**src/rtl/bounded_updown_counter.sv**
```systemverilog
// Bounded up/down counter with saturate/wrap/reload/one-shot boundary modes and a terminal-count pulse.
// One-cycle step latency; qd/tc/done are registered, at_lo/at_hi decode qd directly; no backpressure.
module bounded_updown_counter #(
    parameter int WIDTH  = 8,
    parameter int STEP_W = 4
) (
    input  logic              clk,
    input  logic              clear,
    input  logic              en,
    input  logic              load,
    input  logic [WIDTH-1:0]  d,
    input  logic              up_down,
    input  logic [STEP_W-1:0] step,
    input  logic [1:0]        mode,
    input  logic [WIDTH-1:0]  lo,
    input  logic [WIDTH-1:0]  hi,
    output logic [WIDTH-1:0]  qd,
    output logic              tc,
    output logic              at_lo,
    output logic              at_hi,
    output logic              done
);

    typedef enum logic {RUN, STOPPED} state_t;

    localparam logic [1:0] MODE_SAT    = 2'b00;
    localparam logic [1:0] MODE_WRAP   = 2'b01;
    localparam logic [1:0] MODE_RELOAD = 2'b10;

    state_t           state, state_n;
    logic [WIDTH-1:0] reload_val, reload_n, qd_n;
    logic             tc_n, done_n;

    logic [WIDTH:0]   qd_ext, step_ext, sum, diff, nxt;
    logic             up_evt, dn_evt, evt, do_step;

    // Extra carry/borrow bit keeps crossings past 0 or 2^WIDTH-1 visible.
    assign qd_ext   = {1'b0, qd};
    assign step_ext = {{(WIDTH + 1 - STEP_W){1'b0}}, step};
    assign sum      = qd_ext + step_ext;
    assign diff     = qd_ext - step_ext;
    assign up_evt   = sum > {1'b0, hi};
    assign dn_evt   = (qd_ext < step_ext) || (diff < {1'b0, lo});
    assign nxt      = up_down ? sum : diff;
    assign evt      = up_down ? up_evt : dn_evt;
    assign do_step  = en && (state == RUN) && (lo <= hi) && (step != '0);

    assign at_lo = (qd == lo);
    assign at_hi = (qd == hi);

    always_comb begin
        state_n  = state;
        qd_n     = qd;
        reload_n = reload_val;
        tc_n     = 1'b0;
        done_n   = done;
        if (load) begin
            qd_n     = d;
            reload_n = d;
            done_n   = 1'b0;
            state_n  = RUN;
        end else if (do_step) begin
            if (!evt) begin
                qd_n = nxt[WIDTH-1:0];
            end else begin
                tc_n = 1'b1;
                case (mode)
                    MODE_SAT:    qd_n = up_down ? hi : lo;
                    MODE_WRAP:   qd_n = up_down ? lo : hi;
                    MODE_RELOAD: qd_n = reload_val;
                    default: begin
                        qd_n    = up_down ? hi : lo;
                        done_n  = 1'b1;
                        state_n = STOPPED;
                    end
                endcase
            end
        end
    end

    always_ff @(posedge clk) begin
        if (clear) begin
            state      <= RUN;
            qd         <= '0;
            reload_val <= '0;
            tc         <= 1'b0;
            done       <= 1'b0;
        end else begin
            state      <= state_n;
            qd         <= qd_n;
            reload_val <= reload_n;
            tc         <= tc_n;
            done       <= done_n;
        end
    end

endmodule

```
**config.mk**
```make
export PLATFORM = asap7
export DESIGN_NAME = bounded_updown_counter
export DESIGN_NICKNAME = d
export VERILOG_FILES = /design/src/rtl/bounded_updown_counter.sv
export SDC_FILE = /design/constraint.sdc
export NUM_CORES = 1
export LEC_CHECK = 0
export BUFFER_PORTS_ARGS = -buffer_cell BUFx4_ASAP7_75t_R
export CAP_MARGIN = 20
export CORE_MARGIN = 1.2
export CORE_UTILIZATION = 55
export CORNER = BC
export CTS_BUF_LIST = BUFx16f_ASAP7_75t_R
export DETAILED_ROUTE_END_ITERATION = 8
export PLACE_DENSITY = 0.79
export RECOVER_POWER = 25
export SLEW_MARGIN = 20
export SYNTH_ARGS = -nofsm -noshare
export SYNTH_HDL_FRONTEND = slang
export SYNTH_SLANG_ARGS = --single-unit
```
**constraint.sdc**
```tcl
# times in ps, capacitances in fF
create_clock -name clk -period 520 [get_ports clk]
set_clock_uncertainty 20 [all_clocks]
set_input_delay 52 -clock clk [delete_from_list [all_inputs] [get_ports clk]]
set_output_delay 52 -clock clk [all_outputs]
set_load 2 [all_outputs]
```
Yosys cells after proc, flatten, opt, wreduce, memory -nomap -nowiden --
Cells that the tools add are included.
Storage, ports and cells: bits of input ports 35, logic and storage cells 37, output and inout bits 12, register bits 18
Cells by class: reduce and logical (&&, ||, !) cells 11, equality and inequality tests 4, add/sub/neg operators 2, mux-type cells 9, magnitude comparators 4, bitwise operators 3
Operators by type and width (count):
- $mux 8 | 6
- $eq 8x8->1 | 2
- $pmux 8 s2 | 1
- $add 8x4->9 | 1
- $gt 9x8->1 | 1
- $lt 9x8->1 | 1
- $sub 8x4->9 | 1
- $le 8x8->1 | 1
- $lt 8x4->1 | 1
- $reduce_or 3->1 | 2
- $reduce_bool 4->1 | 1
- $logic_and 1x1->1 | 3
- $not 1->1 | 3
- $reduce_and 3->1 | 1
- $eq 2x1->1 const B | 1
- $eq 2x2->1 const B | 1
- $logic_not 2->1 | 1
- $mux 1 | 2
- $reduce_bool 2->1 | 1
- $reduce_or 2->1 | 1
- $logic_or 1x1->1 | 1

Depth between registers and ports, before layout --
Gate-level depths: netlist of run 1.
depth in word-level cells 7, depth in mapped cells 13, mapped depth without buffers 12

Worst setup path after synthesis of run 1 --
No wires, ideal clock.
path type reg-to-reg, from register qd[0], to register qd[3], setup slack 153.6 ps, stages on the path, launching flop included 13, data arrival time 331.3 ps, clock period less this slack 366.4 ps, buffers on the path 1, library setup time 15.2 ps, data required time 484.8 ps, path through DFFHQNx1 -> INVx1 -> AND2x2 -> FAx1 -> FAx1 -> INVx1 -> MAJx2 -> OA221x2 -> OR5x1 -> AO221x1 -> BUFx6f -> NAND2x2 -> AO211x2
Between the ends: word-level cells in the longest chain between the ends 7, elaborated cells on any way between the ends 11, those cells by class add/sub (2); order compare (3); mux (5); reduce/logical (1)
Ends and longest elaborated chain:
- start: declaration | line 17 | output logic [WIDTH-1:0] qd,
- start signal: assignment | line 90 | qd <= qd_n;
- $sub 8x4->9 | line 41 | assign diff = qd_ext - step_ext;
- $lt 9x8->1 | line 43 | assign dn_evt = (qd_ext < step_ext) || (diff < {1'b0, lo});
- $logic_or 1x1->1 | line 43
- $mux 1 | line 45 | assign evt = up_down ? up_evt : dn_evt;
- $mux 8 (*) | line 63 | if (!evt) begin
- $mux 8 (*) | line 62 | end else if (do_step) begin
- $mux 8 (*) | line 57 | if (load) begin
Every way passes the cells marked *; elsewhere a longest branch is shown, timed or not. The select of a mux whose other input is x is not followed. A chain may end at the register's enable or synchronous reset.

Final worst setup path of run 1 --
from register qd[1], to register qd[7]
The elaborated chain is that of the path after synthesis.

==> results of run 1 <==
==> area by class of cell <==
class                      count  area share [%]
clock buffer                   3            2.22
multi-input combinational    248            66.7
sequential                    18            12.1
inverter                      37            3.96
tap                           60            4.03
timing repair buffer          46            10.8
clock inverter                 1           0.134
==> registers in the layout (all words and copies together) (netlist names) <==
| name | count |
|---|---|
| qd | 8 |
| reload_val | 8 |
| state | 1 |
| tc | 1 |
==> kinds of logic after synthesis <==
logic type | after synthesis | share of synthesized area (%)
adder cells (fa/ha/maj) | 14 | 5.61
flip-flops | 18 | 13.8
buffers and inverters | 62 | 9.77
AO/OA/AOI/OAI | 109 | 34.7
AND/OR/NAND/NOR | 93 | 22.5
XOR/XNOR | 32 | 13.6
==> layout by cell type, fill, tap and decap left out, drive strengths merged, types with 3 or more instances in the layout <==
cell type and count:
AOI21 11, AO21 21, OR4 4, AO22 3
OAI21 12, MAJ 10, AND2 18, XOR2 19
AO32 5, OR2 4, XNOR2 13, NAND2 29
AND5 5, NOR2 11, AOI211 4, AND3 11
INV 38, DFFHQN 18, AND4 7, OA21 13
OA211 21, OR3 3, AO221 9, FA 4
BUF 49, AOI22 3
==> where the power goes <==
| group | internal (mW) | switching, mW |
|---|---|---|
| Combinational | 0.0893 | 0.0743 |
| Clock | 0.0533 | 0.0230 |
| Sequential | 0.0588 | 0.0112 |
==> routing by layer <==
| layer | vias up | routed length, um | part of all wire (%) |
|---|---|---|---|
| M1 | 1203 | - | - |
| M5 | 0 | 27 | 3.2 |
| M7 | - | 0 | 0 |
| M4 | 33 | 74 | 8.7 |
| M6 | 0 | 0 | 0 |
| M3 | 193 | 428 | 50 |
| M2 | 1733 | 321 | 38 |
==> final timing paths <==
check	depth (start not counted)	end
setup / recovery	10	qd[7]
hold / removal	1	reload_val[2]
setup reg to reg	10	qd[7]
hold reg to reg	1	reload_val[2]
==> results.md, run 1 <==
* Worst skew pair latency at 28 ps
* Pwr Total at 0.310 mW
* Final period util at 75.8%
* Layout Nets at 393
* Gr usage total at 9.20%
* Yosys top cell by area: DFFHQNx1
* Layout cell share with drive strength beyond 1 at 43.9%
* DIE HEIGHT at 10.7 um
* Synth cell count leaders: INVx1, NAND2x1, BUFx2
* Period minus WS final at 394 ps
* # hold bufs at CTS at 0
* Largest net degree at the start of global routing at 29
* VDD IR-drop max at 2.85 mV
* Worst Path Required at 519 ps
* Routability Congestion at 0.581
* CP bufs+invs at 2
* Maximum root-to-sink buffer count at 2
* Fin util at 65.3%
* Worst-path clk slew at 8 ps
* GRT Max-Usage Layer: M2
* Slowest CP cell: DFFHQNx1
* Port bufs at 46
* CP Cell Sequence: INVx1 -> FAx1 -> FAx1 -> INVx1 -> MAJx2 -> OA221x2 -> OR5x1 -> AO221x1 -> NAND2x2 -> AO211x2
* Post-CTS Setup Repair Bufs at 0
* Filler Cell Count at 368
* Post-Route WL at 852 um
* Die Area at 115 sq um
* Top FF cell, synth: DFFHQNx1
* Total core area at between 60 and 70 sq um
* Synth top area share at 13.8%
* Pleak at about 28 nW
* Layout area overhead at 14.5%
* Htree depth at 1
* GRT overflow at 0
* Hold WC Path Type: register to register
* Max capacitance violation total at 0
* # diodes at 0
* DRC at 0
* Max Slew Vio Count at 0
* Drt wl/cell at 2.06 um
* Post-synth net total at 367
* TritonCTS clock tree: built
* M4 Track Usage GR at 2.19%
* DR pass1 iterations at 4
* Worst EP arrival at 393 ps
* WS Path Type: register to register
* Post-cts resize count at 0
* Final Hold Violating Endpoints at 0
* Worst slack at placement at ~120 ps
* Row cnt at 30
* Placed wire-length estimate at between 600 and 700 um
* Routed vias/inst at 7.66
* Worst setup path startpoint: qd[1]
* Count leader, synth: INVx1
* Worst Tran Pin Value at 171 ps
* FMAX at ~2500 MHz
* GRT M2 Usage at 21.2%
* CP max stage delay at 55 ps
* Status: complete, no violations
* Initial Util at a little under three fifths
* Root Driver: BUFx16f
* Final setup fails at 0
* Synth Instances at 328
* Non-Filler Instances at just over 400
* Critical Path Start Type: register
* Fin area at ~43 sq um
* Hold WS at approximately 16 ps
* Worst-path maximum fanout at 10
* Post-synthesis sequential area ratio at 13.8%
* Dpl cells at 409
* R2R Path Start: qd[1]
* Cell variety after synth at 38
* Ranking of synthesized cells by area: DFFHQNx1, XOR2x2, NAND2x1
* Cell Pwr Density at approximately 7100 mW/mm^2
* RSZ-0062 raised after global routing: no
* Ys Warns at 1
* Total clock sinks at 18
* Synthesized cell area at 37.9 sq um
* Vias at 3,162
* Reg-to-reg slack, setup at 126 ps
* Hold path startpoint: reload_val[2]
* Post-route ant nets at 0
* Setup ws final at 126 ps
* Cell family with most CP delay: adder cells
* Multi-input logic area at 29.0 sq um
* Die width at 10.7 um
* Slew margin rel. at 46.6%
* Post-synth ARST share at 0%
* Global-route wire length before repair at 1370 um
* Register area at approximately 5.2 sq um
* # IOs at 47
* #FFs+latches synth at 18
* Post-placement cell area at approximately 42 sq um
* CTS Buf Count at 3
* Vias in the first global route at 2,913
* Syn_area_per_cell at around 0.12 sq um
* Initial DRC count at 56
* CP Capture Type: register
* Setup_tns at 0 ps
* GR M3 Demand/Resource at 19.0%
No activity file was read; power rests on OpenSTA's default activity.
==> run 2, diff against run 1 <==
--- a/config.mk
+++ b/config.mk
@@ -5,10 +5,11 @@
 export SDC_FILE = /design/constraint.sdc
 export NUM_CORES = 1
 export LEC_CHECK = 0
+export ABC_AREA = 1
 export BUFFER_PORTS_ARGS = -buffer_cell BUFx4_ASAP7_75t_R
 export CAP_MARGIN = 20
 export CORE_MARGIN = 1.2
-export CORE_UTILIZATION = 55
+export CORE_UTILIZATION = 54
 export CORNER = BC
 export CTS_BUF_LIST = BUFx16f_ASAP7_75t_R
 export DETAILED_ROUTE_END_ITERATION = 8
==> constraint.sdc (replaced) <==
# times in ps, capacitances in fF
create_clock -name clk -period 360 [get_ports clk]
set_clock_uncertainty 20 [all_clocks]
set_input_delay 36 -clock clk [delete_from_list [all_inputs] [get_ports clk]]
set_output_delay 36 -clock clk [all_outputs]
set_load 2 [all_outputs]
==> results.md, run 2 <==
* Status: complete, no violations
* Maximum root-to-sink buffer count at 2 (unchanged)
* Ys Warns at 1 (unchanged)
* Die Area at 141 sq um (+23%)
* Syn_area_per_cell at 0.110 sq um (-4.5%)
* Gr usage total at 9.22% (+0.019 points)
* CP max stage delay at 48 ps (-7 ps)
* WS Path Type: register to register
* DRC at 0 (unchanged)
* Critical Path Start Type: register
* Non-Filler Instances at 557 (+35%)
* Top FF cell, synth: DFFHQNx1
* Initial DRC count at 42 (-25%)
* Vias at 3,853 (+22%)
* Htree depth at 1 (unchanged)
* # diodes at 0 (unchanged)
* Pleak at 34.3 nW (+22%)
* Post-synth ARST share at 0% (unchanged)
* Initial Util at 56.2% (-0.87 points)
* DR pass1 iterations at 2 (-2)
* Dpl cells at 544 (+33%)
* Placed wire-length estimate at 879 um (+30%)
* Routability Congestion at 0.572 (-1.5%)
* Hold WS at 19.9 ps (+4.17 ps)
* Synth top area share at 13.2% (-0.60 points)
* Worst skew pair latency at 29 ps (about the same)
* Fin util at 64.7% (-0.56 points)
* TritonCTS clock tree: built
* Largest net degree at the start of global routing at 37 (+28%)
* Cell Pwr Density at 10,200 mW/mm^2 (+44%)
* DIE HEIGHT at 11.9 um (+11%)
* Die width at 11.9 um (+11%)
* Filler Cell Count at 494 (+34%)
* Post-route ant nets at 0 (unchanged)
* Worst-path maximum fanout at 5 (-5)
* Global-route wire length before repair at 1690 um (+23%)
* WL M3 at 539 um (+26%)
* RSZ-0062 raised after global routing: yes
* GRT overflow at 0 (unchanged)
* Leading cell type in the layout, fill and taps excluded: INVx1
* DR WL M4 at 94 um (+27%)
* Period minus WS final at 357 ps (-36.6 ps)
* Synthesized cell area at 48.4 sq um (+28%)
* FMAX at 2800 MHz (+10%)
* Port bufs at 46 (unchanged)
* Vias in the first global route at 3,531 (+21%)
* Synth Instances at 439 (+34%)
* Post-synth net total at 478 (+30%)
* CTS Buf Count at 3 (unchanged)
* Layout cell share with drive strength beyond 1 at 32.7% (-11 points)
* Top sig layer: M5
* Total core area at 86.3 sq um (+30%)
* Final Hold Violating Endpoints at 0 (unchanged)
* CP Cell Sequence: INVx3 -> AND2x4 -> FAx1 -> FAx1 -> BUFx3 -> NOR2x1 -> AO21x1 -> NOR2x1 -> NAND2x1 -> AOI21x1 -> AND3x1 -> NAND2x1 -> OAI21x1 -> INVx2 -> NAND2x2 -> AOI21x1 -> OAI21x1 -> AOI21x1
* Worst Path Required at 363 ps (-155 ps)
* Most frequent cells in the layout: INVx1, AOI21x1, BUFx4
* Slew margin rel. at 65.4% (+19 points)
* Final setup fails at 0 (unchanged)
* Yosys top cell by area: AOI21x1
* Hold WC Path Type: input port to register
* Synth cell count leaders: INVx1, AOI21x1, NAND2x1
* Layout area overhead at 15.2%
* Final period util at 99.3% (+23 points)
* Routed vias/inst at 6.92 (-9.6%)
* Worst Tran Pin Value at 111 ps (-60.2 ps)
* Post-Route WL at 1070 um (+25%)
* # hold bufs at CTS at 0 (unchanged)
* CP Capture Type: register
* Worst EP arrival at 361 ps (-32 ps)
* Post-synthesis sequential area ratio at 10.8% (-3.0 points)
* Max capacitance violation total at 0 (unchanged)
* Total clock sinks at 18 (unchanged)
* WL M2 at 406 um (+26%)
* Row cnt at 34 (+13%)
* #FFs+latches synth at 18 (unchanged)
* Cell variety after synth at 41 (+7.9%)
* Count leader, synth: INVx1
* Layout Nets at 529 (+35%)
* Ranking of synthesized cells by area: AOI21x1, DFFHQNx1, OAI21x1
* Cell mode on critical path: AOI21x1
* Max Slew Vio Count at 0 (unchanged)
* # IOs at 47 (unchanged)
* Root Driver: BUFx16f
* Drt wl/cell at 1.92 um (-7.0%)
* Slowest CP cell: DFFHQNx2
* Top flop regs: qd (8), reload_val (8)
* VDD IR-drop max at 4.79 mV (+68%)
* Worst-path clk slew at 8 ps (about the same)
-- run 2: changes by cell type in the layout (fill, tap and decap cells not counted), moves of 12 or more --
cell / delta
AOI21x1: +44
BUFx3: +21
INVx1: +26
NAND2x1: +17
NOR2x1: +30
NOR3x1: +13
OA211x2: -12
OAI21x1: +30
-- run 2: metal layers --
metal  track usage (%)  up-vias
M1                   -     1527
M7                   0        -
M2                21.9     2100
M6                   0        0
M4                1.30       25
M5                1.67        0
M3                19.4      201
-- run 2: area by class of cell --
| class | count | area [sq um] | area share [%] |
|---|---|---|---|
| Tap cell | 68 | 1.98 | 3.55 |
| Clock inverter | 1 | 0.0583 | 0.104 |
| Timing Repair Buffer | 68 | 6.68 | 12.0 |
| Inverter | 72 | 3.50 | 6.27 |
| Clock buffer | 3 | 0.962 | 1.72 |
| Sequential cell | 18 | 5.28 | 9.45 |
| Multi-Input combinational cell | 327 | 37.4 | 66.9 |
-- run 2: kinds of logic (layout without fill, tap and decap cells) --
kind of cell | Yosys count | count (layout) | synth area share [%]
AO/OA/AOI/OAI | 154 | 154 | 35.9
XOR/XNOR | 22 | 22 | 7.34
adder cells (fa/ha/maj) | 6 | 6 | 2.23
buffers and inverters | 96 | 144 | 12.9
flip-flops | 18 | 18 | 10.8
AND/OR/NAND/NOR | 143 | 145 | 30.8
-- run 2: repair_timing --
item                       CTS  global route
resized for setup            0             4
setup endpoints to repair    0             8
setup buffers                0             7
-- run 2: path summary, 6_finish.rpt --
path / from / end / slack (ps) / cells past startpoint
max: qd[0] / qd[0] / 3 / 18
min: d[2] / qd[2] / 20 / 4
max reg2reg: qd[0] / qd[0] / 3 / 18
min reg2reg: state / state / 24 / 1
-- run 2: worst max-delay path: cells and delay by family (launching register included) --
kind,cells,cell delay (ps)
fa+ha+maj,2,61
compound gates,6,84
simple gates,7,89
buf+inv,3,45
flops,1,48
-- run 2: through the flow --
step           total power, mW  setup TNS, ps  area [sq um]  setup WS, ps
3_5_place_dp             0.451              0          53.8          6.66
6_report                 0.572              0          55.8          2.61
2_1_floorplan            0.400           -126          48.6         -15.2
4_1_cts                  0.560              0          54.9          8.00
3_3_place_gp             0.447              0          53.8          9.98
5_1_grt                  0.589          -16.9          55.8         -3.42
-- run 2: where the power goes --
part           switching (mW)  leakage (nW)  total, mW  internal [mW]
registers              0.0109          2.99     0.0959         0.0849
logic                   0.211          30.3      0.367          0.156
clock network          0.0323          1.01      0.109         0.0769
total                   0.254          34.3      0.572          0.318
==> run 3, diff against run 2 <==
--- a/config.mk
+++ b/config.mk
@@ -8,6 +8,7 @@
 export ABC_AREA = 1
 export BUFFER_PORTS_ARGS = -buffer_cell BUFx4_ASAP7_75t_R
 export CAP_MARGIN = 20
+export CORE_ASPECT_RATIO = 0.75
 export CORE_MARGIN = 1.2
 export CORE_UTILIZATION = 54
 export CORNER = BC
==> results.md, run 3 (synthesis gave the netlist of run 2 again) <==
* Vias at 4,016 (+4.2%)
* Sequential power share at 16.5% (-0.3 points)
* WHS Endpoint: qd[7]
* Die Area at 141 sq um (+0.33%)
* Critical Path Start Type: register
* Register area at 5.26 sq um (-0.28%)
* Period minus WS final at 357 ps (-0.882 ps)
* Worst Tran Pin Value at 117 ps (+6.17 ps)
* Post-route ant nets at 0 (unchanged)
* Final Hold Violating Endpoints at 0 (unchanged)
* DR pass1 iterations at 4 (+2)
* Filler Cell Count at 479 (-3.0%)
* Final period util at 99.0% (-0.24 points)
* CP Capture Type: register
* Gr usage total at 9.56% (+0.34 points)
* Cell Pwr Density at 10,300 mW/mm^2 (+0.28%)
* VDD IR-drop max at 4.92 mV (+2.6%)
* Layout Nets at 532 (+0.57%)
* Internal power at 0.318 mW (+0.17%)
* Total core area at 85.0 sq um (-1.5%)
* Final setup fails at 0 (unchanged)
* GRT overflow at 0 (unchanged)
* Layout cell share with drive strength beyond 1 at 32.5% (-0.20 points)
* Leading cell type in the layout, fill and taps excluded: INVx1
* Most frequent cells in the layout: INVx1, AOI21x1, NAND2x1, BUFx4, OAI21x1
* FMAX at 2800 MHz (+0.25%)
* Max Slew Vio Count at 0 (unchanged)
* Root Driver: BUFx16f
* Status: complete, no violations
* Placed wire-length estimate at 919 um (+4.5%)
* Drt wl/cell at 2.03 um (+5.7%)
* CTS Buf Count at 3 (unchanged)
* Reg-to-reg slack, setup at 3 ps (about the same)
* Largest net degree at the start of global routing at 37 (unchanged)
* Switching part of the total power at 44.5% (+0.11 points)
* Post-Route WL at 1120 um (+4.4%)
* Total clock sinks at 18 (unchanged)
* Initial DRC count at 104 (+150%)
* Slowest CP cell: DFFHQNx2
* R2R cell count at 19 (+1)
* Layout area overhead at 15.3% (about the same)
* Non-Filler Instances at 550 (-1.3%)
* Row cnt at 29 (-15%)
* Die width at 13.3 um (+12%)
* Htree depth at 1 (unchanged)
* Worst Path Required at 357 ps (-6 ps)
* WHS Path Cells at 4 (unchanged)
* Maximum root-to-sink buffer count at 2 (unchanged)
* CP Cell Sequence: BUFx6f -> INVx4 -> AND2x4 -> FAx1 -> FAx1 -> BUFx3 -> NOR2x1 -> AO21x1 -> NOR2x1 -> NAND2x1 -> AOI21x1 -> AND3x1 -> NAND2x1 -> OAI21x1 -> BUFx3 -> NOR2x2 -> NOR3x1 -> OAI21x1 -> AOI21x1
* Capturing point of the worst reg2reg path: qd[4]
* Top flop regs: qd (8), reload_val (8)
* Max capacitance violation total at 0 (unchanged)
* Dpl cells at 535 (-1.7%)
* Hold WS at 20.1 ps (+0.171 ps)
* Worst EP arrival at 353 ps (-7 ps)
* DIE HEIGHT at 10.6 um (-11%)
* Hold path startpoint: d[7]
* WS Path Type: register to register
* Worst skew pair latency at 28 ps (about the same)
* Clock power frac at 18.9% (-0.2 points)
* Combinational Power Share at 64.6% (+0.4 points)
* Global-route wire length before repair at 1760 um (+4.6%)
* RSZ-0062 raised after global routing: yes
* Initial Util at 57.0% (+0.84 points)
* Routability Congestion at 0.542 (-5.3%)
* Vias in the first global route at 3,640 (+3.1%)
* P_sw at 0.256 mW (+0.61%)
* # IOs at 47 (unchanged)
* # hold bufs at CTS at 0 (unchanged)
* # diodes at 0 (unchanged)
* Worst-path maximum fanout at 5 (unchanged)
* Port bufs at 46 (unchanged)
* Pleak at 34.8 nW (+1.5%)
* Multi-input logic area at 37.2 sq um (-0.55%)
* CP max stage delay at 42 ps (-5 ps)
* TritonCTS clock tree: built
* DRC at 0 (unchanged)
* Worst-path clk slew at 8 ps (about the same)
* Slew margin rel. at 63.5% (-1.9 points)
* Hold WC Path Type: input port to register
* R2R Path Start: qd[0]
* Routed vias/inst at 7.30 (+5.6%)
-- run 3: how the worst max path moves through the flow --
stage,startpoint,end,cells past startpoint
floorplan,qd[0],qd[0],16
global placement,step[0],qd[6],19
detailed placement,step[0],qd[2],19
CTS,qd[0],qd[7],18
global route,qd[0],qd[4],19
finish,qd[0],qd[4],19
-- run 3: what timing repair did --
action	4_1_cts	5_1_grt
resized for setup	0	4
setup endpoints to repair	0	8
setup buffers	0	10
-- run 3: power groups by stage --
| stage | Sequential [mW] | Combinational, mW | Clock (mW) |
|---|---|---|---|
| after detailed placement | 0.0964 | 0.358 | 0 |
| after floorplan | 0.0909 | 0.309 | 0 |
| final | 0.0950 | 0.371 | 0.108 |
| after CTS | 0.0949 | 0.359 | 0.109 |
| after global placement | 0.0963 | 0.354 | 0 |
| after global routing | 0.0954 | 0.385 | 0.112 |
-- run 3: final cells by class --
cell class                      count  share of cell area (%)
Inverter                           72                    6.29
Timing Repair Buffer               72                    12.9
Multi-Input combinational cell    326                    66.5
Clock buffer                        3                    1.72
Tap cell                           58                    3.03
Clock inverter                      1                  0.0783
Sequential cell                    18                    9.42
-- run 3: stage by stage --
stage               setup slack, ps  area (sq um)  TNS [ps]  util (%)  power [mW]
finish                         3.49          55.9         0      65.7       0.574
global route                  -10.1          55.9     -58.5      65.7       0.592
CTS                            1.93          54.7         0      64.4       0.563
detailed placement            -5.96          53.7     -36.7      63.2       0.454
global placement               1.10          53.7         0      63.2       0.450
floorplan                     -15.2          48.6      -126         -       0.400
-- run 3: worst max-delay path, delay by kind of cell, from the launching register on --
kind,cells,cell delay (ps)
AND/OR/NAND/NOR,8,97
AO/OA/AOI/OAI,5,64
adder cells (fa/ha/maj),2,62
buffers and inverters,4,57
flip-flops,1,42
-- run 3: per-layer routing --
metal	vias up	GRT usage, %	routed length [um]
M3	278	19.6	550
M1	1531	-	-
M4	41	1.67	112
M2	2166	23.0	420
M5	0	1.65	33
M6	0	0	0
M7	-	0	0
